### src/rtl/rob_multiway.sv
// rob_multiway: multi-lane reorder buffer with in-order retirement and branch rollback.
// Ports:
//   clock, reset (async, active low), en (0 freezes all state)
//   dispatch_en/_T/_Told/_dest/_halt : up to WAY in-order allocations at the tail
//   complete_en/_idx                 : up to WAY completion marks by entry index
//   rollback_en/_idx                 : flush every entry younger than rollback_idx
//   free_slots, tail_idx             : dispatch capacity and entry index per lane
//   retire_en/_T/_Told/_dest         : up to WAY in-order retirements at the head
//   halt_out                         : a halt entry retires this cycle
//   count                            : occupied entries
module rob_multiway #(
    parameter int unsigned NUM_ROB = 32,
    parameter int unsigned WAY     = 2,
    parameter int unsigned PR_W    = 6,
    parameter int unsigned AR_W    = 5,
    parameter int unsigned IDX_W   = $clog2(NUM_ROB)
) (
    input  logic                     clock,
    input  logic                     reset,
    input  logic                     en,
    input  logic [WAY-1:0]           dispatch_en,
    input  logic [WAY*PR_W-1:0]      dispatch_T,
    input  logic [WAY*PR_W-1:0]      dispatch_Told,
    input  logic [WAY*AR_W-1:0]      dispatch_dest,
    input  logic [WAY-1:0]           dispatch_halt,
    input  logic [WAY-1:0]           complete_en,
    input  logic [WAY*IDX_W-1:0]     complete_idx,
    input  logic                     rollback_en,
    input  logic [IDX_W-1:0]         rollback_idx,
    output logic [$clog2(WAY+1)-1:0] free_slots,
    output logic [WAY*IDX_W-1:0]     tail_idx,
    output logic [WAY-1:0]           retire_en,
    output logic [WAY*PR_W-1:0]      retire_T,
    output logic [WAY*PR_W-1:0]      retire_Told,
    output logic [WAY*AR_W-1:0]      retire_dest,
    output logic                     halt_out,
    output logic [IDX_W:0]           count
);
    localparam int unsigned FS_W  = $clog2(WAY + 1);
    localparam int unsigned CNT_W = IDX_W + 1;

    logic [IDX_W-1:0]   head;
    logic [IDX_W-1:0]   tail;
    logic               halted;
    logic [NUM_ROB-1:0] valid;
    logic [NUM_ROB-1:0] complete;
    logic [NUM_ROB-1:0] halt;
    logic [PR_W-1:0]    ent_t    [NUM_ROB];
    logic [PR_W-1:0]    ent_told [NUM_ROB];
    logic [AR_W-1:0]    ent_dest [NUM_ROB];

    logic [FS_W-1:0]    disp_k;
    logic [FS_W-1:0]    ret_n;
    logic               rb_ok;
    logic [IDX_W-1:0]   rb_off;
    logic [NUM_ROB-1:0] valid_n;
    logic [NUM_ROB-1:0] complete_n;
    logic [NUM_ROB-1:0] halt_n;
    logic [IDX_W-1:0]   head_n;
    logic [IDX_W-1:0]   tail_n;
    logic [CNT_W-1:0]   count_n;

    // Dispatch capacity from registered occupancy; retiring entries do not free slots early.
    always_comb begin
        logic [CNT_W-1:0] room;
        room       = CNT_W'(NUM_ROB) - count;
        free_slots = '0;
        if (en && !halted && !rollback_en) begin
            if (room >= CNT_W'(WAY)) free_slots = FS_W'(WAY);
            else                     free_slots = FS_W'(room);
        end
    end

    // Accepted dispatch lanes: contiguous prefix from lane 0, capped by capacity.
    always_comb begin
        logic run;
        run    = 1'b1;
        disp_k = '0;
        for (int i = 0; i < WAY; i++) begin
            run = run && dispatch_en[i] && (FS_W'(i) < free_slots);
            if (run) disp_k = disp_k + FS_W'(1);
        end
    end

    always_comb begin
        tail_idx = '0;
        for (int i = 0; i < WAY; i++) tail_idx[i*IDX_W +: IDX_W] = tail + IDX_W'(i);
    end

    // In-order retire: a lane retires only if every older lane retires and none of them is a halt.
    always_comb begin
        logic             run;
        logic [IDX_W-1:0] p;
        run         = en && !halted;
        ret_n       = '0;
        halt_out    = 1'b0;
        retire_en   = '0;
        retire_T    = '0;
        retire_Told = '0;
        retire_dest = '0;
        for (int i = 0; i < WAY; i++) begin
            p   = head + IDX_W'(i);
            run = run && valid[p] && complete[p];
            retire_en[i]                  = run;
            retire_T[i*PR_W +: PR_W]      = ent_t[p];
            retire_Told[i*PR_W +: PR_W]   = ent_told[p];
            retire_dest[i*AR_W +: AR_W]   = ent_dest[p];
            if (run) begin
                ret_n = ret_n + FS_W'(1);
                if (halt[p]) halt_out = 1'b1;
            end
            run = run && !halt[p];
        end
    end

    // Next entry flags and pointers; rollback flushes by age relative to head.
    always_comb begin
        logic [IDX_W-1:0] p;
        rb_ok      = en && rollback_en && valid[rollback_idx];
        rb_off     = rollback_idx - head;
        valid_n    = valid;
        complete_n = complete;
        halt_n     = halt;
        for (int i = 0; i < WAY; i++) begin
            p = complete_idx[i*IDX_W +: IDX_W];
            if (complete_en[i] && valid[p]) complete_n[p] = 1'b1;
        end
        for (int i = 0; i < WAY; i++) begin
            p = head + IDX_W'(i);
            if (retire_en[i]) valid_n[p] = 1'b0;
        end
        for (int i = 0; i < WAY; i++) begin
            p = tail + IDX_W'(i);
            if (FS_W'(i) < disp_k) begin
                valid_n[p]    = 1'b1;
                complete_n[p] = 1'b0;
                halt_n[p]     = dispatch_halt[i];
            end
        end
        if (rb_ok) begin
            for (int j = 0; j < NUM_ROB; j++) begin
                p = IDX_W'(j) - head;
                if (p > rb_off) valid_n[j] = 1'b0;
            end
        end
        head_n = head + IDX_W'(ret_n);
        if (rb_ok) begin
            tail_n  = rollback_idx + IDX_W'(1);
            count_n = CNT_W'(rb_off) + CNT_W'(1) - CNT_W'(ret_n);
        end else begin
            tail_n  = tail + IDX_W'(disp_k);
            count_n = count + CNT_W'(disp_k) - CNT_W'(ret_n);
        end
    end

    // State registers.
    always_ff @(posedge clock or negedge reset) begin
        if (!reset) begin
            head     <= '0;
            tail     <= '0;
            count    <= '0;
            halted   <= 1'b0;
            valid    <= '0;
            complete <= '0;
            halt     <= '0;
            for (int j = 0; j < NUM_ROB; j++) begin
                ent_t[j]    <= '0;
                ent_told[j] <= '0;
                ent_dest[j] <= '0;
            end
        end else if (en) begin
            head     <= head_n;
            tail     <= tail_n;
            count    <= count_n;
            halted   <= halted || halt_out;
            valid    <= valid_n;
            complete <= complete_n;
            halt     <= halt_n;
            for (int i = 0; i < WAY; i++) begin
                if (FS_W'(i) < disp_k) begin
                    ent_t[tail + IDX_W'(i)]    <= dispatch_T[i*PR_W +: PR_W];
                    ent_told[tail + IDX_W'(i)] <= dispatch_Told[i*PR_W +: PR_W];
                    ent_dest[tail + IDX_W'(i)] <= dispatch_dest[i*AR_W +: AR_W];
                end
            end
        end
    end

endmodule
### config.mk
export PLATFORM = asap7
export DESIGN_NAME = rob_multiway
export DESIGN_NICKNAME = d
export VERILOG_FILES = /design/src/rtl/rob_multiway.sv
export SDC_FILE = /design/constraint.sdc
export NUM_CORES = 2
export LEC_CHECK = 0
export BUFFER_PORTS_ARGS = -buffer_cell BUFx2_ASAP7_75t_R
export CORE_MARGIN = 1
export CORE_UTILIZATION = 35
export CORNER = BC
export CTS_CLUSTER_SIZE = 20
export DETAILED_ROUTE_END_ITERATION = 6
export SYNTH_ARGS = -nofsm -noshare
export SYNTH_HDL_FRONTEND = slang
export SYNTH_SLANG_ARGS = --single-unit
### constraint.sdc
# times in ps, capacitances in fF
create_clock -name clock -period 427 [get_ports clock]
set_input_delay 42.7 -clock clock [delete_from_list [all_inputs] [get_ports clock]]
set_output_delay 42.7 -clock clock [all_outputs]
set_load 0.5 [all_outputs]
## After elaboration in Yosys (flattened, before gate mapping)

Index checks and enable logic that the tools add are counted.

| storage, ports and cells | value |
|---|---|
| bits of input ports | 59 |
| output and inout port bits | 55 |
| bits in registers | 657 |
| word-level logic and storage cells | 374 |

| operators by class | value |
|---|---|
| mux-type cells | 128 |
| bitwise operators | 16 |
| reduce and logical (&&, ||, !) cells | 26 |
| add/sub/neg operators | 45 |
| magnitude comparators | 56 |

Operators by type and width:

| kind | number |
|---|---|
| 192-bit two-way mux | 6 |
| 192-bit bitwise mux | 4 |
| 160-bit two-way mux | 3 |
| 32-bit two-way mux | 11 |
| 160-bit bitwise mux | 2 |
| 5-bit greater-than comparator | 32 |
| 32-bit bitwise AND | 4 |
| 32-bit inverter | 4 |
| 32-bit bitwise OR | 4 |
| 6-bit binary-select mux with 5-bit select | 4 |
| 5-bit subtractor, first input constant | 16 |
| 6-bit two-way mux | 11 |
| 32-bit bitwise mux | 2 |
| 6-bit demux with 5-bit select | 2 |
| 1-bit two-way mux | 53 |
| 5-bit binary-select mux with 5-bit select | 2 |
| 5-bit demux with 5-bit select | 2 |
| 1-bit binary-select mux with 5-bit select | 9 |
| 5-bit by 6-bit < comparator with 1-bit output, second input constant | 7 |
| 4-bit by 5-bit subtractor with 5-bit output, first input constant | 8 |
| 5-bit two-way mux | 7 |
| 1-bit demux with 5-bit select | 6 |
| 5-bit by 1-bit greater-or-equal comparator with 1-bit output, second input constant | 6 |
| 6-bit greater-or-equal comparator, second input constant | 4 |
| 19 further kinds | 62 |

## Depth between registers and ports, before layout

| depth | value |
|---|---|
| word-level depth | 15 |
| gate-level depth with buffers | 19 |
| depth with buffers taken out | 15 |

## Worst setup path after synthesis

No wires, ideal clock.

| path | value |
|---|---|
| path type | register to register |
| from | register head[1] |
| to | register valid[6] |
| stages on the path, launching flop included | 19 |
| arrival time | 462.4 ps |
| setup time | 15.1 ps |
| clock period less this slack | 477.4 ps |
| data required time | 411.9 ps |
| path buffers | 6 |
| setup slack | -50.4 ps |
| cell sequence | DFFASRHQNx1 -> BUFx6f -> INVx2 -> BUFx2 -> BUFx2 -> BUFx2 -> BUFx2 -> BUFx2 -> FAx1 -> INVx1 -> AO21x1 -> AO221x1 -> AND2x2 -> MAJx2 -> MAJx2 -> MAJx2 -> AO32x1 -> AO21x1 -> NAND2x1 |

| on the way | value |
|---|---|
| word-level cells in the longest chain between the ends | 15 |
| elaborated cells between the ends (all ways) | 42 |
| those cells by class | add/sub: 3; order compare: 5; mux: 20; bitwise: 6; reduce/logical: 8 |

Ends and longest elaborated chain:

| element | RTL line | source |
|---|---|---|
| start, declared | 42 | `logic [IDX_W-1:0] head;` |
| start signal, assigned | 172 | `head <= head_n;` |
| parallel branches: the longest is 14 deep, another holds 5-bit by 6-bit < comparator with 1-bit output | -- |  |
| 32-bit two-way mux (*) | 140 | `if (rb_ok) begin` |
| end signal, assigned | 176 | `valid <= valid_n;` |
| end, declared | 45 | `logic [NUM_ROB-1:0] valid;` |

Every way passes the cells marked *. The select of a mux whose other input is x is not followed.
A chain may end at the register's enable or synchronous reset.

## Worst setup path in the final report

| path | value |
|---|---|
| from | register head[1] |
| to | register count[3] |

| on the way | value |
|---|---|
| word-level cells in the longest chain between the ends | 10 |
| elaborated cells between the ends (all ways) | 25 |
| those cells by class | add/sub: 6; mux: 13; reduce/logical: 6 |

Ends and longest elaborated chain:

| element | RTL line | source |
|---|---|---|
| parallel branches: the longest is 9 deep, another holds 6-bit by 2-bit subtractor with 6-bit output | -- |  |
| 6-bit two-way mux (*) | 147 | `if (rb_ok) begin` |
| end signal, assigned | 174 | `count <= count_n;` |
| end, declared | 37 | `output logic [IDX_W:0] count` |

Marks and branches as above.

==> run_results.csv <==
group,metric,value,unit
clock_network,clk_pin_slew_worst_paths,20,ps
timing,slew_headroom,6.57,%
timing,period_share,106,%
grt,grt_start_max_net_pins,97,
floorplan,initial_utilization,35.1,%
worst_setup_path,critical_path_required,481,ps
run_status,status,"finished with violations",
clock_network,cts_tree,"done",
placement,globalplace.congestion,0.636,
drt,drc_errors,0,
floorplan,dieArea,2200,µm²
grt,first_global_vias,50300,
min_path,hold_class,"in2reg",
worst_setup_path,arrival,507,ps
timing,drv_slew,0,
drt,initialDrtViolationCount,2308,
worst_setup_path,worst_setup_path_end_kind,"register",
drt,vias,64500,
yosys,avgSynthCellArea,0.129,µm²
timing,clock_skew,7.71,ps
placement,pre_cts_ws,2.14,ps
clock_network,clkSinkCount,657,
layout,final_cell_area,772,µm²
timing,tightestPinTransition,299,ps
layout,syn_to_final_growth,9.27,%
worst_setup_path,r2r-start,"head[1]",
grt,grt_usage,14.2,%
run_status,violations,"setup timing",
timing,post-route-min-period,453,ps
pwr,power.density,22700,nW/µm²
drt,wl_m2,8.76,mm
timing,hold_viol,0,
yosys,ys_types,46,
floorplan,num_io_pins,114,
worst_setup_path,crit_fanout,61,
grt,grt_pass1_wl,37.0,mm
placement,hpwl,17.9,mm
worst_setup_path,crit_type,"reg2reg",
drt,wl,28.5,mm
floorplan,die_h,46.9,µm
worst_setup_path,crit_path_start,"head[1]",
layout,n_antenna_cell,0,
drt,m3_length,13.3,mm
clock_network,cts_buffers,40,
drt,drtAntennaViolNets,0,
pwr,finalPower,17.5,mW
drt,wl_m4,5.55,mm
yosys,ys_ff_latch,657,
yosys,yosysWarnings,1,
timing,setup_viol,14,
drt,wl_per_cell,4.44,µm
layout,fin_nets,6058,
yosys,synth_cells,5474,
timing,timing.fmax,2210,MHz
timing,grt_setup_unrepaired,"true",
pwr,ir_drop,11.1,mV
layout,drive_gt1_share,28.2,%
floorplan,row_count,166,
pwr,p_leak,456,nW
grt,gr-total-overflow,0,
clock_network,cts-root-buf,"BUFx16f",
yosys,syn_area,706,µm²
yosys,postSynth.asyncResetShare,100,%
drt,first_pass_iters,5,
floorplan,fp.dieW,46.9,µm
placement,port_buffers,113,
flow_run,cap_violations,0,
yosys,synth_ff_type,"DFFASRHQNx1",
drt,vias_per_cell,10.0,
clock_network,clock_latency,73,ps
layout,final_util,38.4,%
layout,nFillCells,9741,
clock_network,htreeDepth,2,
min_path,hold_path_startpoint,"complete_idx[2]",
placement,dpl_cell_area,732,µm²
timing,setup_slack,-26.2,ps
timing,fin_tns_setup,-131,ps
clock_network,cts_max_path_buffers,3,
floorplan,core_region_area,2010,µm²
yosys,synth-seq-area-share,35.3,%
worst_setup_path,start_kind,"register",
## metrics by stage
stage | hold slack [ps] | cells
after global placement | 37.2 | 6266
after detailed placement | 37.8 | 6266
after global routing | 11.8 | 6435
after CTS | 1.28 | 6353
after floorplan | 25.8 | 6130
final | 14.8 | 6435
## where the power goes
group / leakage [nW] / switching (mW) / total (mW) / internal (mW)
Sequential: 78.5 / 0.837 / 4.36 / 3.53
Combinational: 358 / 5.51 / 10.9 / 5.35
Clock: 20.4 / 0.914 / 2.29 / 1.37
Total: 456 / 7.26 / 17.5 / 10.2
## timing repair
item,CTS,global route
hold buffers,4,0
endpoints found under the hold margin,67,0
setup buffers,14,54
resized for setup,81,126
pin swaps,15,77
cloned,4,28
endpoints found under the setup margin,38,39
## worst paths after layout
path / to / cells past startpoint / slack [ps]
min reg2reg: ent_told[108] / 1 / 38
min in group asynchronous: ent_dest[143] / 4 / 30
max: count[3] / 15 / -26
max reg2reg: count[3] / 15 / -26
max in group asynchronous: ent_told[5] / 5 / 237
min: complete[4] / 4 / 15
## Yosys cell counts, drive strengths merged, types with 5 or more instances
library cell	n	area (µm²)
AND2	212	18.6
AND3	135	11.8
AND4	15	1.53
AO21	639	55.9
AO22	24	3.15
AO221	227	33.1
AO222	5	0.875
AO32	196	22.9
AOI21	64	7.46
AOI211	20	3.50
AOI22	57	8.31
AOI221	5	1.02
BUF	607	44.7
DFFASRHQN	657	249
INV	437	19.1
MAJ	48	6.30
NAND2	595	52.1
NOR2	345	30.2
OA21	305	31.1
OA211	508	59.3
OAI21	25	2.92
OAI22	114	16.6
OR2	32	2.80
OR3	104	9.10
OR4	17	1.74
XNOR2	51	8.19
## flip-flops by register name (all words and copies together), names as in the netlist
name,cells
ent_t,192
tail,5
valid,32
halt,32
head,5
complete,32
ent_dest,160
halted,1
ent_told,192
count,6
## cell families after synthesis
group                    after synthesis  share of synthesized area (%)
buffers and inverters               1044                           9.03
adder cells (fa/ha/maj)               51                          0.978
XOR/XNOR                              55                           1.25
AO/OA/AOI/OAI                       2203                           35.2
other                                  1                        0.00619
flip-flops                           657                           35.3
AND/OR/NAND/NOR                     1463                           18.3
## cell usage in the layout, fill, tap and decap left out, types with 5 or more instances in the layout
master,netlist,final
DFFASRHQNx1,657,657
TIEHIx1,1,657
AO21x1,639,633
NAND2x1,595,590
OA211x2,508,508
INVx1,436,431
NOR2x1,344,344
OA21x2,305,305
AO221x1,226,225
BUFx3,11,222
AND2x2,211,200
AO32x1,196,196
AND3x1,135,133
BUFx2,592,115
OAI22x1,114,114
OR3x1,104,101
AOI21x1,64,64
AOI22x1,57,57
XNOR2x2,50,50
MAJx2,48,48
BUFx6f,3,39
BUFx24,0,36
OR2x2,32,32
BUFx8,0,30
OAI21x1,25,25
AO22x1,24,24
BUFx16f,0,22
AOI211x1,20,20
OR4x1,17,17
AND4x1,15,15
BUFx12f,0,14
AND2x4,1,12
AO21x2,0,6
NAND2x2,0,5
AOI221x1,5,5
AO222x2,5,5
BUFx10,0,5
## area by class of cell
type,instances,area (µm²),area share (%)
clock buffers,60,19.8,2.56
repair buffers,428,47.0,6.09
well taps,416,12.1,1.57
clock inverters,5,0.539,0.0699
repair inverters,2,0.233,0.0302
inverters,437,19.6,2.54
tie cells,657,28.7,3.72
flip-flops and latches,657,249,32.3
multi-input cells,3773,395,51.1
## metal layers
layer / global-route usage [%] / share of wire (%) / up-vias
M4: 6.74 / 19 / 730
M7: 0 / 0.028 / -
M3: 27.9 / 46 / 7702
M5: 2.86 / 3.3 / 23
M2: 32.3 / 31 / 36100
M6: 0 / 0.070 / 2
M1: - / - / 20000
## worst max-delay path, stage by stage (launching register included)
cell and delay [ps]:
DFFASRHQNx1 48, BUFx3 18, BUFx10 18, AND2x2 46, AO32x1 27, AOI221x1 11, AO32x1 21, NOR3x1 17
NOR3x1 18, AND2x4 22, XNOR2x2 27, AND2x2 18, FAx1 27, XOR2x2 34, XNOR2x2 20, AO221x1 17
No activity file was read; power rests on OpenSTA's default activity.
